**src/rtl/ir_nec_pkg.sv**
```systemverilog
// Shared definitions for the NEC IR decoder: FSM states, pulse-width windows
// in microseconds, and counter widths.
package ir_nec_pkg;

  localparam int CNT_W     = 14;
  localparam int BIT_CNT_W = 5;

  typedef logic [CNT_W-1:0] width_t;

  localparam logic [BIT_CNT_W-1:0] LAST_BIT = '1;

  localparam width_t LEAD_LO_MIN = 14'd8000;
  localparam width_t LEAD_LO_MAX = 14'd10000;
  localparam width_t LEAD_HI_MIN = 14'd4000;
  localparam width_t LEAD_HI_MAX = 14'd5000;
  localparam width_t REP_HI_MIN  = 14'd1800;
  localparam width_t REP_HI_MAX  = 14'd2700;
  localparam width_t BIT_LO_MIN  = 14'd400;
  localparam width_t BIT_LO_MAX  = 14'd700;
  localparam width_t ZERO_HI_MIN = 14'd400;
  localparam width_t ZERO_HI_MAX = 14'd700;
  localparam width_t ONE_HI_MIN  = 14'd1400;
  localparam width_t ONE_HI_MAX  = 14'd1900;

  typedef enum logic [2:0] {
    ST_IDLE,
    ST_LEAD_LO,
    ST_LEAD_HI,
    ST_BIT_LO,
    ST_BIT_HI,
    ST_REP_STOP
  } state_e;

  function automatic logic in_window(input width_t w, input width_t lo, input width_t hi);
    return (w >= lo) && (w <= hi);
  endfunction

endpackage

```
**src/rtl/ir_pulse_timer.sv**
```systemverilog
// Synchronises the raw IR pin, detects its edges and measures the time
// spent at each level with a saturating microsecond counter.
module ir_pulse_timer
  import ir_nec_pkg::*;
(
  input  logic   clk_us,
  input  logic   rst_n,
  input  logic   ir_in,
  output logic   fall,
  output logic   rise,
  output width_t width
);

  logic   s1_q, s2_q, s3_q;
  width_t cnt_q, cnt_d;

  assign fall  = s3_q & ~s2_q;
  assign rise  = ~s3_q & s2_q;
  assign width = cnt_q;

  always_comb begin
    if (fall || rise) begin
      cnt_d = '0;
    end else if (cnt_q == '1) begin
      cnt_d = cnt_q;
    end else begin
      cnt_d = cnt_q + 1'b1;
    end
  end

  // NOTE: sequential state uses non-blocking assignments so every flop samples pre-edge values.
  always_ff @(posedge clk_us or negedge rst_n) begin
    if (!rst_n) begin
      // NOTE: sync stages reset to the idle (high) line level so no phantom edge follows reset.
      s1_q  <= 1'b1;
      s2_q  <= 1'b1;
      s3_q  <= 1'b1;
      cnt_q <= '0;
    end else begin
      s1_q  <= ir_in;
      s2_q  <= s1_q;
      s3_q  <= s2_q;
      cnt_q <= cnt_d;
    end
  end

endmodule

```
**src/rtl/ir_remote_decoder.sv**
```systemverilog
// NEC IR frame decoder: classifies pulse widths, assembles the 32-bit frame,
// validates it and drives the command, repeat and sweep-hold outputs.
module ir_remote_decoder
  import ir_nec_pkg::*;
#(
  parameter logic [7:0] ADDR       = 8'h00,
  parameter logic [7:0] HOLD_KEY   = 8'h45,
  parameter int         TIMEOUT_US = 12000
) (
  input  logic       clk_us,
  input  logic       rst_n,
  input  logic       ir_in,
  output logic [7:0] cmd_code,
  output logic       cmd_valid,
  output logic       rep_valid,
  output logic       hold_out
);

  localparam width_t TIMEOUT_W = width_t'(TIMEOUT_US);

  logic   fall, rise;
  width_t width;

  state_e                 state_q, state_d;
  logic [BIT_CNT_W-1:0]   bit_cnt_q, bit_cnt_d;
  logic [31:0]            sr_q, sr_d, sr_shift;
  logic [7:0]             cmd_code_q, cmd_code_d;
  logic                   cmd_valid_q, cmd_valid_d;
  logic                   rep_valid_q, rep_valid_d;
  logic                   hold_q, hold_d;
  logic                   last_ok_q, last_ok_d;
  logic                   is_zero, is_one, frame_ok;

  ir_pulse_timer u_timer (
    .clk_us (clk_us),
    .rst_n  (rst_n),
    .ir_in  (ir_in),
    .fall   (fall),
    .rise   (rise),
    .width  (width)
  );

  assign is_zero  = in_window(width, ZERO_HI_MIN, ZERO_HI_MAX);
  assign is_one   = in_window(width, ONE_HI_MIN, ONE_HI_MAX);
  // Bits arrive LSB first: addr, ~addr, cmd, ~cmd.
  assign sr_shift = {is_one, sr_q[31:1]};
  assign frame_ok = (sr_shift[7:0]   == ~sr_shift[15:8])
                 && (sr_shift[23:16] == ~sr_shift[31:24])
                 && (sr_shift[7:0]   == ADDR);

  // NOTE: every signal driven here gets a default first, otherwise an uncovered branch infers a latch.
  always_comb begin
    state_d     = state_q;
    bit_cnt_d   = bit_cnt_q;
    sr_d        = sr_q;
    cmd_code_d  = cmd_code_q;
    cmd_valid_d = 1'b0;
    rep_valid_d = 1'b0;
    hold_d      = hold_q;
    last_ok_d   = last_ok_q;

    if (state_q != ST_IDLE && width >= TIMEOUT_W) begin
      state_d   = ST_IDLE;
      last_ok_d = 1'b0;
    end else begin
      case (state_q)
        ST_IDLE: if (fall) state_d = ST_LEAD_LO;
        ST_LEAD_LO: begin
          if (rise) begin
            state_d = in_window(width, LEAD_LO_MIN, LEAD_LO_MAX) ? ST_LEAD_HI : ST_IDLE;
          end
        end
        ST_LEAD_HI: begin
          if (fall) begin
            if (in_window(width, LEAD_HI_MIN, LEAD_HI_MAX)) begin
              state_d   = ST_BIT_LO;
              bit_cnt_d = '0;
            end else if (in_window(width, REP_HI_MIN, REP_HI_MAX)) begin
              state_d = ST_REP_STOP;
            end else begin
              state_d   = ST_IDLE;
              last_ok_d = 1'b0;
            end
          end
        end
        ST_BIT_LO: begin
          if (rise) begin
            if (in_window(width, BIT_LO_MIN, BIT_LO_MAX)) begin
              state_d = ST_BIT_HI;
            end else begin
              state_d   = ST_IDLE;
              last_ok_d = 1'b0;
            end
          end
        end
        ST_BIT_HI: begin
          if (fall) begin
            if (is_zero || is_one) begin
              sr_d = sr_shift;
              if (bit_cnt_q != LAST_BIT) begin
                state_d   = ST_BIT_LO;
                bit_cnt_d = bit_cnt_q + 1'b1;
              end else begin
                state_d = ST_IDLE;
                if (frame_ok) begin
                  cmd_code_d  = sr_shift[23:16];
                  cmd_valid_d = 1'b1;
                  last_ok_d   = 1'b1;
                  if (sr_shift[23:16] == HOLD_KEY) hold_d = ~hold_q;
                end else begin
                  last_ok_d = 1'b0;
                end
              end
            end else begin
              state_d   = ST_IDLE;
              last_ok_d = 1'b0;
            end
          end
        end
        ST_REP_STOP: begin
          if (rise) begin
            state_d = ST_IDLE;
            if (in_window(width, BIT_LO_MIN, BIT_LO_MAX)) begin
              rep_valid_d = last_ok_q;
            end else begin
              last_ok_d = 1'b0;
            end
          end
        end
        default: state_d = ST_IDLE;
      endcase
    end
  end

  always_ff @(posedge clk_us or negedge rst_n) begin
    if (!rst_n) begin
      state_q     <= ST_IDLE;
      bit_cnt_q   <= '0;
      sr_q        <= '0;
      cmd_code_q  <= '0;
      cmd_valid_q <= 1'b0;
      rep_valid_q <= 1'b0;
      hold_q      <= 1'b0;
      last_ok_q   <= 1'b0;
    end else begin
      state_q     <= state_d;
      bit_cnt_q   <= bit_cnt_d;
      sr_q        <= sr_d;
      cmd_code_q  <= cmd_code_d;
      cmd_valid_q <= cmd_valid_d;
      rep_valid_q <= rep_valid_d;
      hold_q      <= hold_d;
      last_ok_q   <= last_ok_d;
    end
  end

  assign cmd_code  = cmd_code_q;
  assign cmd_valid = cmd_valid_q;
  assign rep_valid = rep_valid_q;
  assign hold_out  = hold_q;

endmodule

```
**config.mk**
```make
export PLATFORM = ihp-sg13g2
export DESIGN_NAME = ir_remote_decoder
export DESIGN_NICKNAME = d
export VERILOG_FILES = /design/src/rtl/ir_nec_pkg.sv /design/src/rtl/ir_pulse_timer.sv /design/src/rtl/ir_remote_decoder.sv
export SDC_FILE = /design/constraint.sdc
export NUM_CORES = 1
export LEC_CHECK = 0
export ABC_AREA = 1
export BUFFER_PORTS_ARGS = -buffer_cell sg13g2_buf_2
export CORE_MARGIN = 20
export CORE_UTILIZATION = 40
export CTS_BUF_LIST = sg13g2_buf_16
export DETAILED_ROUTE_END_ITERATION = 12
export GPL_TIMING_DRIVEN = 0
export SLEW_MARGIN = 10
export SYNTH_ARGS = -nofsm -noshare
export SYNTH_HDL_FRONTEND = slang
export SYNTH_SLANG_ARGS = --single-unit
export TNS_END_PERCENT = 10
```
**constraint.sdc**
```tcl
create_clock -name clk_us -period 3 [get_ports clk_us]
set_input_delay 0.15 -clock clk_us [delete_from_list [all_inputs] [get_ports clk_us]]
set_output_delay 0.15 -clock clk_us [all_outputs]
set_load 0.01 [all_outputs]
```
Yosys cells after proc, flatten, opt, wreduce, memory -nomap -nowiden --
Index checks and enable logic that the tools add are counted.
Storage, ports and cells: flip-flop bits (word level) 69, input port bits 3, output and inout port bits 11, word-level logic and storage cells 123
Operators by class: add/subtract/negate cells 2, magnitude comparators 11, eq/ne operators 26, mux-type cells 41, bitwise gates (word level) 9, reduce and logical (&&, ||, !) cells 22
Operator list (count):
- 2-to-1 mux 3 bit | 11
- greater-or-equal comparator 14 x 11 -> 1 bit (second input constant) | 2
- 2-to-1 mux 14 bit | 2
- 2-to-1 mux 5 bit | 5
- AND reduction 7 bit | 3
- 2-to-1 mux 1 bit | 18
- inequality test 3 x 2 -> 1 bit (second input constant) | 6
- one-hot mux 3 bit (6 select lines) | 1
- equality test 8 bit | 2
- NOT 8 bit | 2
- adder 14 x 1 -> 14 bit (second input constant) | 1
- equality test 14 bit (second input constant) | 1
- greater-or-equal comparator 14 x 12 -> 1 bit (second input constant) | 1
- greater-or-equal comparator 14 x 13 -> 1 bit (second input constant) | 1
- greater-or-equal comparator 14 bit (second input constant) | 1
- greater-or-equal comparator 14 x 9 -> 1 bit (second input constant) | 1
- less-or-equal comparator 14 x 10 -> 1 bit (second input constant) | 1
- less-or-equal comparator 14 x 11 -> 1 bit (second input constant) | 1
- less-or-equal comparator 14 x 12 -> 1 bit (second input constant) | 1
- less-or-equal comparator 14 x 13 -> 1 bit (second input constant) | 1
- less-or-equal comparator 14 bit (second input constant) | 1
- AND reduction 6 bit | 2
- one-hot mux 5 bit (2 select lines) | 1
- equality test 8 x 7 -> 1 bit (second input constant) | 1
- 23 further kinds | 44

Longest topological paths before layout --
Gate-level depths: netlist of the first run.
depth in word-level cells 12, gate-level depth with buffers 16, gate-level depth less buffers 14

Modules after synthesis --
A second synthesis of the first run with hierarchy kept.
Unflattened totals: cell total of the unflattened synthesis 471, area total of the unflattened synthesis 6725.9 µm²
Modules (own cells, without submodules):
- ir_remote_decoder | instances 1, cells each 377, area each 5216.4 µm², sequential area each 2498.4 µm²
- ir_pulse_timer | instances 1, cells each 94, area each 1509.6 µm², sequential area each 832.8 µm²

Least setup slack after synthesis of the first run --
Ideal clock, no wire load.
kind flip-flop to flip-flop, start register u_timer.cnt_q[6] (netlist: u_timer.width[6]), end register cmd_code_q[0] (netlist: cmd_code[0]), data arrival time 1.161 ns, setup slack 1.713 ns, cell stages (with the launch flop) 13, path buffers 2, clock period less this slack 1.287 ns, cells stage by stage dfrbpq_1 inv_2 nor3_1 nand2_1 a21oi_1 nand2_2 nand2_2 nand3_1 buf_4 nor2_2 nand2_2 buf_4 o21ai_1
On the way: cells in the longest elaborated chain, start to end 7, elaborated cells between the ends (all ways) 15, those cells by class 5 x order compare; 1 x eq/ne; 2 x bitwise; 7 x reduce/logical
Ends and longest elaborated chain:
- from (decl) | RTL line ir_pulse_timer.sv:15 | width_t cnt_q, cnt_d;
- from (signal assigned) | RTL line ir_pulse_timer.sv:43 | cnt_q <= cnt_d;
- greater-or-equal comparator 14 x 11 -> 1 bit or less-or-equal comparator 14 x 11 -> 1 bit (tied branches) | RTL line ir_nec_pkg.sv:35 | return (w >= lo) && (w <= hi);
- logical AND 1 bit | RTL line ir_nec_pkg.sv:35
- NOT 8 bit | RTL line ir_remote_decoder.sv:48 | && (sr_shift[23:16] == ~sr_shift[31:24])
- equality test 8 bit | RTL line ir_remote_decoder.sv:48
- logical AND 1 bit | RTL line ir_remote_decoder.sv:48
- logical AND 1 bit | RTL line ir_remote_decoder.sv:49 | && (sr_shift[7:0] == ADDR);
- AND reduction 6 bit (no source line) *
- to (signal assigned) | RTL line ir_remote_decoder.sv:149 | cmd_code_q <= cmd_code_d;
- to (decl) | RTL line ir_remote_decoder.sv:27 | logic [7:0] cmd_code_q, cmd_code_d;
Mark *: on every way between the ends. The rest lies on a longest branch, timed or not. A chain may end at the register's enable or synchronous reset.

Final worst setup path of the first run --
start register u_timer.cnt_q[7] (netlist: u_timer.width[7]), end register cmd_code_q[0] (netlist: cmd_code[0])
The elaborated chain is that of the path after synthesis.

==> results.py, run 1 <==
metrics = {
    "finish": {
        "num_antenna_cells": 0,
        "drive_above_1_share": 0.0877,
        "instances_no_fill": 513,
        "final_nets": 506,
        "syn_to_final_growth_pct": 17.6,
    },
    "route": {
        "drtIter0Drc": 124,
        "drtPass1Iterations": 4,
        "antenna_left": 0,
        "drc_errors": 0,
        "vias_per_cell": 5.92,
        "routed-via-count": 3037,
        "routed_wl_um": 10900,
        "wl_per_cell_um": 21.2,
    },
    "global_routing": {
        "grt_pass1_wl_um": 18800,
        "grt_overflow": 0,
        "gr-usage-all-layers": 0.0580,
        "grt_pass1_vias": 3195,
        "grt_start_max_net_pins": 17,
        "grt_antenna_before_repair": 0,
    },
    "clock_network": {
        "cts_max_level": 4,
        "hold_buffers": 0,
        "root_buffer": "buf_16",
        "post_cts.repair.setup_buffers": 0,
        "clk_pin_slew_worst_paths_ns": 0.02,
        "cts_resized": 0,
        "clock_latency_ns": 0.22,
        "cts_tree": "built",
        "cts_buffer_depth": 2,
        "cts_made_buffers": 17,
        "clock_sinks": 68,
    },
    "setup_path": {
        "cp.buffers_inverters": 5,
        "cp_slowest_cell": "dfrbpq_1",
        "crit_family": "simple AND/OR/NAND/NOR gates",
        "max_stage_delay_ns": 0.24,
        "cp.arrival_ns": 2.04,
        "critPathLaunchType": "flip-flop",
        "crit_fanout": 8,
        "path_cells": "inv_1 -> nor3_1 -> nand4_1 -> nand3_1 -> nand2_2 -> nand3_1 -> buf_4 -> buf_1 -> nor2_2 -> nand2_2 -> buf_4 -> buf_1 -> nand2_1 -> o21ai_1",
        "required_ns": 3.07,
        "cp-end-kind": "flip-flop",
        "crit_type": "reg -> reg",
    },
    "timing": {
        "fmax_mhz": 508,
        "skew_ns": 0.00857,
        "rsz0062_at_grt": "false",
        "setup_viol": 0,
        "final_hold_viol_count": 0,
        "drv_fanout": 1,
        "finalSetupTns_ns": 0,
        "period_share": 0.656,
        "max_slew.worst_pin.slew_ns": 0.267,
        "finalCriticalPeriod_ns": 1.97,
        "slew_headroom": 0.894,
        "report.final.slew_viol_count": 0,
    },
    "logic_synthesis": {
        "synth_top_area_cell": "dfrbpq_1",
        "yosys_warnings": 1,
        "syn_area_um2": 6330,
        "avgSynthCellArea_um2": 14.1,
        "synth_top_area_frac": 0.527,
        "synth_seq_cells": 68,
        "synth_area_leaders": "dfrbpq_1, nand2_1, o21ai_1",
        "ys_types": 24,
        "synth_nets": 452,
        "synth_seq_area_share": 0.527,
        "synthCells": 449,
    },
    "outcome": {
        "status": "finished, violations left",
        "failed_checks": "fanout limit",
    },
    "power_and_ir_drop": {
        "power.density_nw_per_um2": 342,
        "peakVddDrop_v": 0.00530,
        "p_leak_nw": 521,
    },
    "placed_design": {
        "port_buffers": 13,
        "dp_cells": 484,
        "detailed_place_hpwl_um": 8030,
        "routabilityCongestion": 0.480,
    },
    "floorplanning": {
        "die_y_um": 166,
        "initial_core_util": 0.418,
        "die_area_um2": 27500,
        "num_io_pins": 14,
        "rows": 32,
        "nWellTaps": 0,
        "core_area_um2": 15200,
        "die_w_um": 166,
    },
    "flow_run": {
        "maxCapViolations": 0,
    },
    "hold_path": {
        "hold_path_class": "in -> reg",
    },
}
==> stage by stage <==
step / instance area (um^2) / total power (W) / setup WS [ns] / hold slack (ns) / util
after floorplan: 6330 / 0.00136 / 1.71 / 0.184 / -
after global placement: 6440 / 0.00139 / 1.46 / 0.184 / 0.425
after detailed placement: 6600 / 0.00140 / 1.10 / 0.186 / 0.436
after CTS: 7440 / 0.00256 / 1.06 / 0.0253 / 0.491
after global routing: 7440 / 0.00262 / 0.895 / 0.0273 / 0.491
final: 7440 / 0.00255 / 1.03 / 0.0452 / 0.491
==> report_power, final <==
group	switching [W]	internal [W]
Sequential	0.0000126	0.00126
Clock	0.000326	0.000828
Combinational	0.0000802	0.0000436
==> Yosys cell counts, drive strengths merged <==
library cell / count
a22oi: 1
nand3: 29
a21oi: 20
buf: 9
nor2: 48
nor4: 1
inv: 66
or2: 1
o21ai: 60
a21o: 1
nand2: 116
nor2b: 5
nand4: 9
a221oi: 1
and2: 2
xnor2: 1
dfrbpq: 68
nand2b: 3
nor3: 8
==> registers in the layout (all words and copies together), names as in the netlist <==
register / count
u_timer.s1_q: 1
state_q: 3
u_timer.s3_q: 1
hold_out: 1
u_timer.s2_q: 1
rep_valid: 1
last_ok_q: 1
cmd_code: 8
sr_q: 31
u_timer.width: 14
bit_cnt_q: 5
cmd_valid: 1
==> worst reg2reg max path, stage by stage (launching register included) <==
cell	delay (ns)
dfrbpq_1	0.24
inv_1	0.11
nor3_1	0.15
nand4_1	0.15
nand3_1	0.15
nand2_2	0.10
nand3_1	0.05
buf_4	0.09
buf_1	0.17
nor2_2	0.07
nand2_2	0.08
buf_4	0.12
buf_1	0.18
nand2_1	0.08
o21ai_1	0.07
==> routing by layer <==
| metal | GRT usage | vias up | wire, um |
|---|---|---|---|
| Metal1 | - | 1616 | - |
| Metal5 | 0 | - | 0 |
| Metal4 | 0 | 0 | 275 |
| Metal3 | 0.0933 | 54 | 4870 |
| Metal2 | 0.144 | 1367 | 5730 |
==> layout by cell type (no fill, tap or decap), types with 2 or more instances in the layout <==
cell type and instances:
nand2_1 112, inv_1 74, dfrbpq_1 68, o21ai_1 60, nor2_1 44, nand3_1 29, buf_1 29, a21oi_1 20
buf_16 17, buf_2 13, nand4_1 9, nor3_1 7, nor2b_1 5, nor2_2 4, inv_2 4, nand2_2 4
nand2b_1 3, buf_4 2, and2_1 2
==> cells by family after synthesis <==
| logic type | count (synthesis) | share of synthesized area |
|---|---|---|
| AO/OA/AOI/OAI | 83 | 0.121 |
| XOR/XNOR | 1 | 0.00229 |
| buffers and inverters | 75 | 0.0705 |
| flip-flops | 68 | 0.527 |
| AND/OR/NAND/NOR | 222 | 0.280 |
==> path summary, 6_finish.rpt <==
path / start / to / slack (ns) / cells after the start
max: u_timer.width[7]$_DFFE_PN0P_ / cmd_code[0]$_DFFE_PN0P_ / 1.03 / 14
min in group asynchronous: rst_n / sr_q[19]$_DFFE_PN0P_ / 0.35 / 2
max in group asynchronous: rst_n / sr_q[24]$_DFFE_PN0P_ / 2.32 / 3
max reg2reg: u_timer.width[7]$_DFFE_PN0P_ / cmd_code[0]$_DFFE_PN0P_ / 1.03 / 14
min: ir_in / u_timer.s1_q$_DFF_PN1_ / 0.05 / 2
min reg2reg: u_timer.s1_q$_DFF_PN1_ / u_timer.s2_q$_DFF_PN1_ / 0.19 / 0
==> layout make-up <==
class	instances	area, um^2
clock inverter	12	65.3
sequential	68	3330
buffer	9	79.8
timing repair buffer	35	278
fill	896	7710
clock buffer	17	771
multi-input combinational	306	2550
inverter	66	367
No activity file was read; power rests on OpenSTA's default activity.
==> inputs of run 2 (changes only) <==
Clock period 3 ns to 2 ns, I/O delays scaled along.
==> run 2 against run 1 <==
Flip-flop and latch count did not move. Critical endpoint unchanged. Sequential power is 50% higher. The run still ends with fanout limit unresolved. Setup slack worse by 0.84 ns. Routed wire length grew 0.47%.
==> results.py, run 2 (synthesis gave the netlist of run 1 again) <==
metrics = {
    "setup_path": {
        "r2r_end": "cmd_code[0]$_DFFE_PN0P_",
        "critPathLaunchType": "flip-flop",
        "crit_family": "simple AND/OR/NAND/NOR gates",
        "reg2reg_slack_ns": 0.19,
        "cp.arrival_ns": 1.88,
        "cp_slowest_cell": "dfrbpq_1",
        "cp.buffers_inverters": 5,
        "crit_fanout": 8,
        "required_ns": 2.07,
        "cp-end-kind": "flip-flop",
        "crit_type": "reg -> reg",
        "max_stage_delay_ns": 0.24,
        "r2r_start": "u_timer.width[6]$_DFFE_PN0P_",
        "path_cells": "inv_2 -> nor3_1 -> nand2_1 -> a21oi_1 -> nand2_2 -> nand2_2 -> nand3_1 -> buf_4 -> buf_2 -> nor2_2 -> nand2_2 -> buf_4 -> buf_2 -> o21ai_1",
        "crit_top_cell": "nand2_2",
        "reg2reg_depth": 14,
    },
    "floorplanning": {
        "nWellTaps": 0,
        "initial_core_util": 0.418,
        "core_area_um2": 15200,
        "rows": 32,
        "die_area_um2": 27500,
        "die_w_um": 166,
        "die_y_um": 166,
        "num_io_pins": 14,
    },
    "timing": {
        "setup_viol": 0,
        "final_hold_viol_count": 0,
        "skew_ns": 0.00853,
        "drv_fanout": 1,
        "report.final.slew_viol_count": 0,
        "max_slew.worst_pin.slew_ns": 0.267,
        "slew_headroom": 0.893,
        "hold_ws_ns": 0.191,
        "fmax_mhz": 552,
        "period_share": 0.906,
        "finalCriticalPeriod_ns": 1.81,
        "rsz0062_at_grt": "false",
        "finalSetupTns_ns": 0,
    },
    "global_routing": {
        "grt_pass1_vias": 3198,
        "grt_antenna_before_repair": 0,
        "grt_pass1_wl_um": 18800,
        "grt_start_max_net_pins": 17,
        "gr-usage-all-layers": 0.0581,
        "grt_overflow": 0,
    },
    "finish": {
        "postLayoutCoreUtil": 0.494,
        "final_common_cell": "nand2_1",
        "syn_to_final_growth_pct": 18.3,
        "drive_above_1_share": 0.0930,
        "largest_reg_flops": 31,
        "final_cell_mix": "nand2_1, inv_1, dfrbpq_1, o21ai_1, nor2_1",
        "top_register": "sr_q",
        "final_cell_area_um2": 7480,
        "num_antenna_cells": 0,
        "final_nets": 509,
    },
    "clock_network": {
        "cts_max_level": 4,
        "root_buffer": "buf_16",
        "cts_made_buffers": 17,
        "clock_latency_ns": 0.22,
        "clk_pin_slew_worst_paths_ns": 0.02,
        "cts_tree": "built",
        "cts_buffer_depth": 2,
        "clock_sinks": 68,
    },
    "hold_path": {
        "hold-path-cell-count": 0,
        "hp-start": "u_timer.s1_q$_DFF_PN1_",
        "hold_path_class": "reg -> reg",
        "min_to": "u_timer.s2_q$_DFF_PN1_",
    },
    "route": {
        "routed_wl_um": 10900,
        "vias_per_cell": 5.92,
        "drtIter0Drc": 148,
        "drc_errors": 0,
        "drtPass1Iterations": 4,
        "wl_metal3_um": 4910,
        "routed-via-count": 3057,
        "drt-metal2-wl_um": 5810,
        "dr_wl_metal4_um": 210,
        "antenna_left": 0,
        "wl_per_cell_um": 21.2,
    },
    "power_and_ir_drop": {
        "netSwitchingFraction": 0.164,
        "p_clk_frac": 0.453,
        "finalPower_w": 0.00382,
        "peakVddDrop_v": 0.00791,
        "p_sw_w": 0.000628,
        "seq_power_share": 0.498,
        "comb_power_share": 0.049,
        "p_int_w": 0.00319,
        "p_leak_nw": 519,
        "power.density_nw_per_um2": 511,
    },
    "placed_design": {
        "routabilityCongestion": 0.480,
        "dpl-instance-area_um2": 6600,
        "port_buffers": 13,
        "detailed_place_hpwl_um": 8030,
    },
    "outcome": {
        "status": "finished, violations left",
        "failed_checks": "fanout limit",
    },
    "flow_run": {
        "maxCapViolations": 0,
    },
}
-- run 2: cell count changes in the layout (fill, tap and decap cells not counted), sizes merged --
cell         delta
dlygate4sd3     +1
buf             +2
-- run 2: worst max-delay path by stage --
stage,from,to,slack (ns),cells after the start
finish,u_timer.width[6]$_DFFE_PN0P_,cmd_code[0]$_DFFE_PN0P_,0.19,14
global route,u_timer.width[3]$_DFFE_PN0P_,cmd_code[0]$_DFFE_PN0P_,0.06,14
CTS,u_timer.width[7]$_DFFE_PN0P_,cmd_code[0]$_DFFE_PN0P_,0.06,14
detailed placement,u_timer.width[6]$_DFFE_PN0P_,cmd_code[0]$_DFFE_PN0P_,0.1,14
global placement,u_timer.width[5]$_DFFE_PN0P_,cmd_code[0]$_DFFE_PN0P_,0.46,12
floorplan,u_timer.width[6]$_DFFE_PN0P_,cmd_code[0]$_DFFE_PN0P_,0.71,12
-- run 2: through the flow --
| stage | worst slack (ns) | instances |
|---|---|---|
| after floorplan | 0.713 | 449 |
| after global placement | 0.455 | 462 |
| after detailed placement | 0.0969 | 484 |
| after CTS | 0.0566 | 514 |
| after global routing | 0.0610 | 516 |
| final | 0.188 | 516 |
-- run 2: final cells by class --
cell class                      count  area, um^2
Buffer                              9        79.8
Clock buffer                       17         771
Clock inverter                     12        65.3
Fill cell                         895        7670
Inverter                           66         367
Multi-Input combinational cell    306        2550
Sequential cell                    68        3330
Timing Repair Buffer               38         319
-- run 2: routing by layer --
metal,part of all wire,GRT usage,vias up
Metal1,-,-,1622
Metal2,0.53,0.145,1392
Metal3,0.45,0.0933,43
Metal4,0.019,0,0
Metal5,0,0,-
-- run 2: power groups by stage --
| stage | clock network, W | logic [W] | registers (W) |
|---|---|---|---|
| final | 0.00173 | 0.000187 | 0.00190 |
| after global routing | 0.00181 | 0.000217 | 0.00190 |
| after CTS | 0.00175 | 0.000187 | 0.00190 |
| after detailed placement | 0 | 0.000185 | 0.00192 |
| after global placement | 0 | 0.000174 | 0.00192 |
| after floorplan | 0 | 0.000133 | 0.00191 |
-- run 2: repair_timing --
item	4_1_cts	5_1_grt
hold buffers	1	0
resized for setup	0	2
setup buffers	0	2
hold endpoints to repair	1	0
setup endpoints to repair	0	6
==> inputs of run 3 (changes only) <==
Settings changed: RECOVER_POWER set to 50.
==> run 3 against run 2 <==
The run still ends with fanout limit unresolved. Cell count unchanged. Clock power about the same. Setup slack got worse by 0.015 ns. Design area decreased by 0.29%. Clock skew about the same. Hold slack about the same. Sequential power about the same. Non-clock buffer count unchanged. First-iteration DRC count increased by 11%. Power decreased by 0.11%.
==> results.py, run 3 (synthesis gave the netlist of run 1 again) <==
metrics = {
    "finish": {
        "largest_reg_flops": 31,
        "final_common_cell": "nand2_1",
        "final_nets": 509,
        "num_antenna_cells": 0,
        "fillers": 902,
        "final_cell_mix": "nand2_1, inv_1, dfrbpq_1, o21ai_1, nor2_1",
        "drive_above_1_share": 0.0698,
        "syn_to_final_growth_pct": 17.9,
        "postLayoutCoreUtil": 0.492,
        "top_register": "sr_q",
    },
    "setup_path": {
        "crit_start": "u_timer.width[6]$_DFFE_PN0P_",
        "crit_fanout": 8,
        "critPathLaunchType": "flip-flop",
        "cp.buffers_inverters": 5,
        "crit_type": "reg -> reg",
        "crit_family": "simple AND/OR/NAND/NOR gates",
        "r2r_start": "u_timer.width[6]$_DFFE_PN0P_",
        "max_stage_delay_ns": 0.24,
        "cp-end-kind": "flip-flop",
        "path_cells": "inv_2 -> nor3_1 -> nand2_1 -> a21oi_1 -> nand2_2 -> nand2_2 -> nand3_1 -> buf_4 -> buf_2 -> nor2_2 -> nand2_2 -> buf_4 -> buf_2 -> o21ai_1",
        "cp_slowest_cell": "dfrbpq_1",
        "cp.arrival_ns": 1.90,
        "crit_top_cell": "nand2_2",
        "required_ns": 2.07,
    },
    "timing": {
        "report.final.slew_viol_count": 0,
        "finalSetupTns_ns": 0,
        "setup_ws_ns": 0.172,
        "setup_viol": 0,
        "finalCriticalPeriod_ns": 1.83,
        "max_slew.worst_pin.slew_ns": 0.267,
        "hold_ws_ns": 0.191,
        "drv_fanout": 1,
        "final_hold_viol_count": 0,
        "rsz0062_at_grt": "false",
        "fmax_mhz": 547,
        "period_share": 0.914,
        "skew_ns": 0.00882,
        "slew_headroom": 0.893,
    },
    "clock_network": {
        "cts_buffer_depth": 2,
        "clock_latency_ns": 0.21,
        "clk_pin_slew_worst_paths_ns": 0.02,
        "root_buffer": "buf_16",
        "cts_tree": "built",
        "cts_max_level": 4,
        "cts_made_buffers": 17,
        "clock_sinks": 68,
    },
    "route": {
        "antenna_left": 0,
        "routed-via-count": 3066,
        "drc_errors": 0,
        "wl_per_cell_um": 21.1,
        "routed_wl_um": 10900,
        "drtIter0Drc": 165,
        "drtPass1Iterations": 4,
        "vias_per_cell": 5.94,
    },
    "placed_design": {
        "detailed_place_hpwl_um": 8030,
        "pre_cts_slack_ns": 0.0969,
        "port_buffers": 13,
        "routabilityCongestion": 0.480,
    },
    "floorplanning": {
        "rows": 32,
        "die_area_um2": 27500,
        "die_y_um": 166,
        "nWellTaps": 0,
        "die_w_um": 166,
        "initial_core_util": 0.418,
        "num_io_pins": 14,
        "core_area_um2": 15200,
    },
    "global_routing": {
        "grt_overflow": 0,
        "grt_antenna_before_repair": 0,
        "grt_start_max_net_pins": 17,
        "grt_pass1_vias": 3198,
        "grt_pass1_wl_um": 18800,
        "gr-usage-all-layers": 0.0581,
    },
    "outcome": {
        "status": "finished, violations left",
        "failed_checks": "fanout limit",
    },
    "power_and_ir_drop": {
        "p_leak_nw": 518,
        "power.density_nw_per_um2": 512,
        "peakVddDrop_v": 0.00744,
    },
    "flow_run": {
        "maxCapViolations": 0,
    },
    "hold_path": {
        "hp-start": "u_timer.s1_q$_DFF_PN1_",
        "hold_path_class": "reg -> reg",
    },
}
==> run 3: cell count changes in the layout (fill, tap and decap cells not counted) <==
cell and change:
buf_2 -12, buf_1 +12
==> run 3: worst paths after layout <==
check | slack [ns] | cells past startpoint | to
worst max register to register | 0.17 | 14 | cmd_code[0]$_DFFE_PN0P_
worst max-delay path | 0.17 | 14 | cmd_code[0]$_DFFE_PN0P_
worst min register to register | 0.19 | 0 | u_timer.s2_q$_DFF_PN1_
min in group asynchronous | 0.36 | 2 | sr_q[19]$_DFFE_PN0P_
max in group asynchronous | 1.32 | 3 | sr_q[24]$_DFFE_PN0P_
worst min-delay path | 0.19 | 0 | u_timer.s2_q$_DFF_PN1_
==> run 3: through the flow <==
step                instances  area, um^2  power [W]
detailed placement        484        6600    0.00210
finish                    516        7460    0.00382
global placement          462        6440    0.00209
floorplan                 449        6330    0.00205
CTS                       514        7460    0.00384
global route              516        7460    0.00393
==> run 3: repair_timing <==
item | in CTS | in global routing
endpoints found under the setup margin | 0 | 6
setup buffers | 0 | 2
hold buffers | 1 | 0
resized for setup | 0 | 2
hold endpoints to repair | 1 | 0
==> run 3: layout make-up <==
type                    count  area (um^2)  share of cell area
plain buffers               9         79.8              0.0107
clock buffers              17          771               0.103
clock inverters            12         65.3             0.00875
inverters                  66          367              0.0491
multi-input cells         306         2550               0.342
flip-flops and latches     68         3330               0.446
repair buffers             38          298              0.0399
==> run 3: power breakdown <==
part / total [W] / internal [W] / switching (W)
Clock: 0.00173 / 0.00124 / 0.000484
Sequential: 0.00190 / 0.00188 / 0.0000191
Combinational: 0.000187 / 0.0000662 / 0.000121
Total: 0.00382 / 0.00319 / 0.000624
==> run 3: layer usage <==
layer   wire, um  share of wire  track usage
Metal3      4890           0.45       0.0933
Metal2      5730           0.53        0.145
Metal5         0              0            0
Metal4       252          0.023            0
